--- src/rtl/adder_pipe_pkg.sv ---
// Shared constants and result type for the pipelined adder and its result collector.
package adder_pipe_pkg;

    localparam int unsigned SUM_W         = 33;
    localparam int unsigned ADDER_LATENCY = 2;
    localparam int unsigned TAG_W         = 4;
    localparam int unsigned RESULT_DEPTH  = 4;

    typedef struct packed {
        logic [TAG_W-1:0] tag;
        logic [SUM_W-1:0] sum;
    } adder_result_t;

endpackage

--- src/rtl/sync_fifo.sv ---
// Synchronous FIFO with any DEPTH >= 2; head is zero when empty.
module sync_fifo #(
    parameter int unsigned WIDTH = 8,
    parameter int unsigned DEPTH = 4
) (
    input  logic             clock,
    input  logic             reset,
    input  logic             i_push,
    input  logic [WIDTH-1:0] i_data,
    input  logic             i_pop,
    output logic             o_full,
    output logic             o_empty,
    output logic [WIDTH-1:0] o_head
);

    localparam int unsigned PTR_W = (DEPTH > 1) ? $clog2(DEPTH) : 1;
    localparam int unsigned CNT_W = $clog2(DEPTH + 1);
    localparam logic [PTR_W-1:0] LAST_PTR = PTR_W'(DEPTH - 1);
    localparam logic [CNT_W-1:0] FULL_CNT = CNT_W'(DEPTH);

    logic [WIDTH-1:0] r_mem [DEPTH];
    logic [PTR_W-1:0] r_wr_ptr;
    logic [PTR_W-1:0] r_rd_ptr;
    logic [CNT_W-1:0] r_count;
    logic             w_do_push;
    logic             w_do_pop;

    assign o_full    = (r_count == FULL_CNT);
    assign o_empty   = (r_count == '0);
    assign w_do_pop  = i_pop && !o_empty;
    // A pop in the same cycle frees the slot, so push is allowed even when full.
    assign w_do_push = i_push && (!o_full || w_do_pop);
    assign o_head    = o_empty ? '0 : r_mem[r_rd_ptr];

    always_ff @(posedge clock) begin
        if (w_do_push) begin
            r_mem[r_wr_ptr] <= i_data;
        end
    end

    always_ff @(posedge clock) begin
        if (reset) begin
            r_wr_ptr <= '0;
            r_rd_ptr <= '0;
            r_count  <= '0;
        end else begin
            if (w_do_push) begin
                r_wr_ptr <= (r_wr_ptr == LAST_PTR) ? '0 : r_wr_ptr + PTR_W'(1);
            end
            if (w_do_pop) begin
                r_rd_ptr <= (r_rd_ptr == LAST_PTR) ? '0 : r_rd_ptr + PTR_W'(1);
            end
            if (w_do_push && !w_do_pop) begin
                r_count <= r_count + CNT_W'(1);
            end else if (w_do_pop && !w_do_push) begin
                r_count <= r_count - CNT_W'(1);
            end
        end
    end

endmodule

--- src/rtl/adder_result_collector.sv ---
// Turns the fixed-latency adder output into a ready/valid stream with credit-based issue.
// Optional carry-pop statistics counter enabled by defining COLLECTOR_STATS_EN.
module adder_result_collector
    import adder_pipe_pkg::*;
#(
    parameter int unsigned SUM_W   = adder_pipe_pkg::SUM_W,
    parameter int unsigned LATENCY = ADDER_LATENCY,
    parameter int unsigned DEPTH   = RESULT_DEPTH,
    parameter int unsigned TAG_W   = adder_pipe_pkg::TAG_W
) (
    input  logic                       clock,
    input  logic                       reset,
    input  logic                       issue_valid,
    input  logic [TAG_W-1:0]           issue_tag,
    output logic                       issue_ready,
    input  logic [SUM_W-1:0]           sum_in,
    output logic                       res_valid,
    input  logic                       res_ready,
    output logic [SUM_W-1:0]           res_sum,
    output logic [TAG_W-1:0]           res_tag,
    output logic                       res_carry,
    output logic [$clog2(DEPTH+1)-1:0] occupancy
`ifdef COLLECTOR_STATS_EN
    ,
    output logic [15:0]                stat_carry_cnt
`endif
);

    localparam int unsigned OCC_W = $clog2(DEPTH + 1);
    localparam int unsigned ENT_W = TAG_W + SUM_W;
    localparam logic [OCC_W-1:0] MAX_OCC = OCC_W'(DEPTH);

    logic [LATENCY-1:0] r_dl_vld;
    logic [TAG_W-1:0]   r_dl_tag [LATENCY];
    logic [OCC_W-1:0]   r_occ;
    logic [OCC_W-1:0]   w_occ_d;
    logic               w_accept;
    logic               w_pop;
    logic               w_push;
    logic [ENT_W-1:0]   w_push_data;
    logic [ENT_W-1:0]   w_head;
    logic               w_fifo_full;
    logic               w_fifo_empty;

    // Credits come from registered occupancy only; reset masks issue during the reset cycle.
    assign issue_ready = !reset && (r_occ < MAX_OCC);
    assign w_accept    = issue_valid && issue_ready;
    assign res_valid   = !w_fifo_empty;
    assign w_pop       = res_valid && res_ready;
    assign w_push      = r_dl_vld[LATENCY-1];
    assign w_push_data = {r_dl_tag[LATENCY-1], sum_in};
    assign res_tag     = w_head[ENT_W-1:SUM_W];
    assign res_sum     = w_head[SUM_W-1:0];
    assign res_carry   = res_sum[SUM_W-1];
    assign occupancy   = r_occ;

    always_comb begin
        w_occ_d = r_occ;
        if (w_accept && !w_pop) begin
            w_occ_d = r_occ + OCC_W'(1);
        end else if (w_pop && !w_accept) begin
            w_occ_d = r_occ - OCC_W'(1);
        end
    end

    always_ff @(posedge clock) begin
        if (reset) begin
            r_dl_vld <= '0;
            for (int k = 0; k < LATENCY; k++) begin
                r_dl_tag[k] <= '0;
            end
            r_occ <= '0;
        end else begin
            r_dl_vld[0] <= w_accept;
            r_dl_tag[0] <= issue_tag;
            for (int k = 1; k < LATENCY; k++) begin
                r_dl_vld[k] <= r_dl_vld[k-1];
                r_dl_tag[k] <= r_dl_tag[k-1];
            end
            r_occ <= w_occ_d;
        end
    end

    // Every in-flight issue holds a credit, so a push can never meet a full FIFO without a pop.
    always_ff @(posedge clock) begin
        if (!reset) begin
            assert (!(w_push && w_fifo_full && !w_pop));
        end
    end

    sync_fifo #(
        .WIDTH (ENT_W),
        .DEPTH (DEPTH)
    ) u_fifo (
        .clock   (clock),
        .reset   (reset),
        .i_push  (w_push),
        .i_data  (w_push_data),
        .i_pop   (w_pop),
        .o_full  (w_fifo_full),
        .o_empty (w_fifo_empty),
        .o_head  (w_head)
    );

`ifdef COLLECTOR_STATS_EN
    logic [15:0] r_carry_cnt;

    always_ff @(posedge clock) begin
        if (reset) begin
            r_carry_cnt <= '0;
        end else if (w_pop && res_carry && (r_carry_cnt != 16'hFFFF)) begin
            r_carry_cnt <= r_carry_cnt + 16'd1;
        end
    end

    assign stat_carry_cnt = r_carry_cnt;
`endif

endmodule

--- config.mk ---
export PLATFORM = ihp-sg13g2
export DESIGN_NAME = adder_result_collector
export DESIGN_NICKNAME = d
export VERILOG_FILES = /design/src/rtl/adder_pipe_pkg.sv /design/src/rtl/sync_fifo.sv /design/src/rtl/adder_result_collector.sv
export SDC_FILE = /design/constraint.sdc
export NUM_CORES = 1
export LEC_CHECK = 0
export BUFFER_PORTS_ARGS = -buffer_cell sg13g2_buf_2
export CORE_MARGIN = 24
export CORE_UTILIZATION = 45
export DETAILED_ROUTE_END_ITERATION = 7
export PLACE_DENSITY = 0.65
export SKIP_LAST_GASP = 1
export SLEW_MARGIN = 20
export SYNTH_ARGS = -nofsm -noshare
export SYNTH_HDL_FRONTEND = slang
export SYNTH_SLANG_ARGS = --single-unit
--- constraint.sdc ---
create_clock -name clock -period 3.28 [get_ports clock]
set_clock_uncertainty 0.2 [all_clocks]
set_input_delay 0.164 -clock clock [delete_from_list [all_inputs] [get_ports clock]]
set_output_delay 0.164 -clock clock [all_outputs]
set_load 0.05 [all_outputs]
# Yosys cells after proc, flatten, opt, wreduce, memory -nomap -nowiden
# Memory sizes are Yosys's and may differ from the RTL's. A register that Yosys moved wholly into a read port is not among the register bits.
# Cells that the tools add are included.
[classes]
addsub = 6
mul = 0
div_mod_pow = 0
magnitude_cmp = 1
eq_ne = 3
n_shift = 0
mux = 16
bitwise_logic = 2
reduce_logical = 20
[op_table]
columns = ["cell", "count"]
rows = [
  ["$mux W37", 1],
  ["$mux W3", 4],
  ["$logic_and A1 B1 Y1", 9],
  ["$mux W2", 4],
  ["$mux W4", 2],
  ["$logic_not A1 Y1", 7],
  ["$add A3 B1 Y3 const B", 2],
  ["$sub A3 B1 Y3 const B", 2],
  ["$mux W1", 5],
  ["$add A2 B1 Y2 const B", 2],
  ["$eq A2 B2 Y1 const B", 2],
  ["$reduce_bool A2 Y1", 2],
  ["$eq A3 B3 Y1 const B", 1],
  ["$logic_not A3 Y1", 1],
  ["$lt A3 B3 Y1 const B", 1],
  ["$or A1 B1 Y1", 2],
  ["$logic_or A1 B1 Y1", 1],
]
[word_totals]
ff_bits = 12
latch_bits = 0
mem_bits_rw = 156
rom_bits = 0
inputBits = 41
output_inout_bits = 43
word_cells = 55
mem_count = 2
[mem_list]
columns = ["name", "words", "width", "read_ports", "rd_clocked_by_memory_dff", "write_ports", "line", "rtl"]
rows = [
  ["u_fifo.r_mem", 4, 37, 1, 1, 1, "sync_fifo.sv:21", "logic [WIDTH-1:0] r_mem [DEPTH];"],
  ["r_dl_tag", 2, 4, 2, 0, 2, "adder_result_collector.sv:34", "logic [TAG_W-1:0] r_dl_tag [LATENCY];"],
]

# Depth between registers and ports, before layout
[depth]
word_depth = 10
mapped_depth = 8
mapped_depth_nobuf = 4

# Modules after synthesis
# A second synthesis with hierarchy kept.
[hier_totals]
cells_unflattened = 505
hier_area_um2 = 14359.2
[modules_own_cells]
columns = ["mod", "instances", "cells_per_inst", "area_each_um2", "seq_area_each_um2"]
rows = [
  ["sync_fifo", 1, 458, 13397.5, 7691.2],
  ["adder_result_collector", 1, 47, 961.6, 636.9],
]

# Least setup slack after synthesis
# Ideal clock, no wire load.
[synth_timing]
kind = "reg-to-output"
from = "register u_fifo.r_count[0]"
to = "output port res_sum[32]"
arrival_time_ns = 1.237
required_ns = 2.916
slack_ns = 1.679
path_stages_with_launch = 7
n_path_buf = 4
path_cell_list = "dfrbpq_1 > buf_8 > or3_2 > buf_2 > buf_1 > and2_1 > buf_1"
[synth_between]
elab_chain_cells = 2
[synth_rtl]
columns = ["item", "line", "rtl"]
rows = [
  ["start, declared", "sync_fifo.sv:24", "logic [CNT_W-1:0] r_count;"],
  ["start signal, assigned", "sync_fifo.sv:54", "r_count <= r_count + CNT_W'(1);"],
  ["start signal, assigned", "sync_fifo.sv:56", "r_count <= r_count - CNT_W'(1);"],
  ["$logic_not A3 Y1", "sync_fifo.sv:29", "assign o_empty = (r_count == '0);"],
  ["$mux W37", "sync_fifo.sv:33", "assign o_head = o_empty ? '0 : r_mem[r_rd_ptr];"],
  ["end, declared", "adder_result_collector.sv:19", "output logic [SUM_W-1:0] res_sum,"],
]
# Every way passes these cells.

==> results.yml <==
run_status:
  status: "finished with violations"
  failed_checks: "fanout limit"
timing:
  fin_hold_ws_ps: 53.62
  max_fanout_violation_count: 1
  fin_tns_setup_ps: 0
  report.final.hold_viol_count: 0
  maxClockFrequency_mhz: 439.3
  timing.final.crit_share_pct: 69.40
  max_slew_margin_pct: 78.85
  tightest_slew_ps: 530.2
  setup-violations-final: 0
  final-max-slew-violation-count: 0
  timing.final.crit_period_ps: 2276
  rsz0062_at_grt: "false"
routing:
  postRouteAntennaNets: 0
  detailroute.via_count: 4625
  routed_via_density: 5.409
  iteration_0_drc_markers: 152
  detail_route.wirelength_mm: 23.82
  routed_wire_length_per_instance_microns: 27.86
  first_pass_drt_iterations: 4
  drc: 0
worst_setup_path:
  endpoint_kind: "primary output"
  critical_path_peak_fanout: 7
  rr_worst_depth: 6
  crit_path_top_delay_cell: "dfrbpq_1"
  crit-reg2reg-launch: "u_fifo.r_count[0]"
  ff2ff_setup_slack_ps: 1320
  timing.critical_path.required_ps: 2920
  cp.arrival_ps: 1910
  kind_of_start_point_of_the_critical_path: "flop"
  timing.critical_path.slowest_cell_delay_ps: 360
  critical_path.most_common_cell: "buf_2"
  timing_worst_setup_path_type: "flop to primary output"
  chain_of_cells_forming_the_critical_path: "buf_2 > buf_1 > mux4_1 > and2_1 > buf_2"
synthesis:
  synth_compound_area_share_pct: 0.7944
  post-synth-top-area-cell: "dfrbpq_1"
  syn-instance-count: 501
  netlist.area_leader.share_pct: 57.87
  simple_gate_fraction_of_synth_area_pct: 5.397
  dominantRegCellSynth: "dfrbpq_1"
  combinational_family_with_the_most_area_after_synthesis: "multiplexers"
  ys_types: 34
  area_share_of_xor_xnor_cells_in_the_synthesized_design_pct: 0.5044
  synth-seq-area-share_pct: 57.87
  syn-cell-area_sq_um: 14390
  synth.top_cells.by_area: "dfrbpq_1 58%, mux2_1 15%, mux4_1 9.8%, mux2_2 4.3%, buf_16 2.8%"
  synth_mux_area_share_pct: 29.48
  ys_seq_elements: 170
  postSynthAreaPerCell_sq_um: 28.72
  yosysWarnings: 1
clock_tree:
  max-clock-path-buffers: 3
  cts-buffers-inserted: 49
  cts_sinks: 170
  post_cts_resized: 0
  clk_transition_reported_paths_ps: 30
  cts_post_setup_buffers_inserted: 0
  tritoncts: "built"
  cts_htree_levels: 5
  post_cts_hold_buffer_count: 40
  cts.root.buffer_cell: "buf_8"
  worst_skew_pair.late_latency_ps: 370
placed_design:
  gp_routability_congestion: 0.5117
  place.port_buffers: 83
  sum_of_net_half_perimeters_after_detailed_placement_mm: 17.60
power_and_ir_drop:
  leakage_nw: 946.5
  worst_ir_drop_vdd_mv: 7.762
  powerDensity_nw_per_um2: 329.3
  design_power_total_w: 0.005942
grt:
  grt-ovfl-total: 0
  grt_start_max_net_pins: 17
  first_global_vias: 5282
  grt_pass1_wl_mm: 37.16
  grt_antenna_before_repair: 0
  global_route.usage.total_pct: 6.286
die:
  fp.dieH_microns: 226.8
  tap_cells: 0
  num_io_pins: 84
  placement_rows: 46
  core_area_sq_um: 31050
  die_w_microns: 226.8
  area_enclosed_by_the_die_boundary_sq_um: 51450
  floorplan.initialDensity_pct: 46.35
worst_hold_path:
  cell_count_of_the_worst_hold_path: 1
  hp-start: "r_dl_vld[0]"
  hold_class: "flop to flop"
job:
  maxcap_violations: 0
layout:
  most_used_cells_in_the_layout_excluding_fill_and_tap_cells: "170 x dfrbpq_1, 170 x tiehi, 122 x mux2_1, 84 x buf_2, 40 x dlygate4sd3_1"
  layout-drive-gt1-share_pct: 20.12
  nNetsFinal: 888
  n_fill_cell: 1551
  number_of_diodes_added_for_antenna_fixing: 0
  syn2layout_area_growth_pct: 25.41
through the flow:
step	utilization (%)	worst slack [ps]	instance area [sq um]	std cells
after floorplan	-	1679	15620	670
after global placement	51.00	1290	15830	756
after detailed placement	51.00	1283	15830	756
final	58.12	1004	18050	855
after global routing	58.12	909.9	18050	855
after CTS	58.12	966.4	18050	855
cells by family after synthesis:
family                 Yosys count
AND/OR/NAND/NOR                 83
AO/OA/AOI/OAI                   11
XOR/XNOR                         5
flip-flops                     170
buffers and inverters           41
other                            1
multiplexers                   190
cell type report:
cell class | count | area [sq um] | share of cell area, %
Timing Repair Buffer | 163 | 1698 | 9.411
Clock buffer | 49 | 1504 | 8.335
Inverter | 4 | 21.77 | 0.1207
Sequential cell | 170 | 8328 | 46.15
Multi-Input combinational cell | 289 | 5206 | 28.85
Clock inverter | 10 | 54.43 | 0.3016
Tie cell | 170 | 1234 | 6.837
worst paths after layout:
path / to
worst max-delay path: res_sum[5]
worst min-delay path: r_dl_vld[1]
worst max register to register: u_fifo.r_mem[3][22]
worst min register to register: r_dl_vld[1]
synth_stat cells (2+ instances only):
cell type,instances
nand3_1,3
mux2_1,122
nor3_2,3
inv_1,4
buf_1,7
o21ai_1,4
xor2_1,2
buf_4,6
nand3b_1,2
buf_16,9
xnor2_1,3
dfrbpq_1,170
a21oi_1,4
mux2_2,31
nor2b_1,14
mux4_1,37
nor2_1,10
nand2_1,3
buf_8,10
buf_2,5
and2_1,39
worst max-delay path: cells and delay by family, from the launching register on:
kind / cells / cell delay (ps)
and+or+nand+nor: 1 / 100
DFF: 1 / 360
buffers and inverters: 3 / 760
muxes: 1 / 320
routing by layer:
metal,track usage (%),routed length [microns],vias to the layer above,part of all wire [%]
Metal5,0,0,-,0
Metal3,10.24,10390,19,44
Metal1,-,-,2510,-
Metal2,15.40,13320,2096,56
Metal4,0.04259,106,0,0.45
state kept, by name, indices dropped and copies added (netlist names), named ones only:
register         count
u_fifo.r_mem       148
r_dl_tag             8
occupancy            3
u_fifo.r_count       3
r_dl_vld             2
u_fifo.r_rd_ptr      2
u_fifo.r_wr_ptr      2
report_power, final:
group	internal, W	switching [W]	total (W)
logic	0.000353	0.000248	0.000601
clock network	0.00145	0.000673	0.00213
registers	0.00312	0.0000958	0.00321
total	0.00492	0.00102	0.00594
Note: power is estimated with default switching activity, not from simulation.
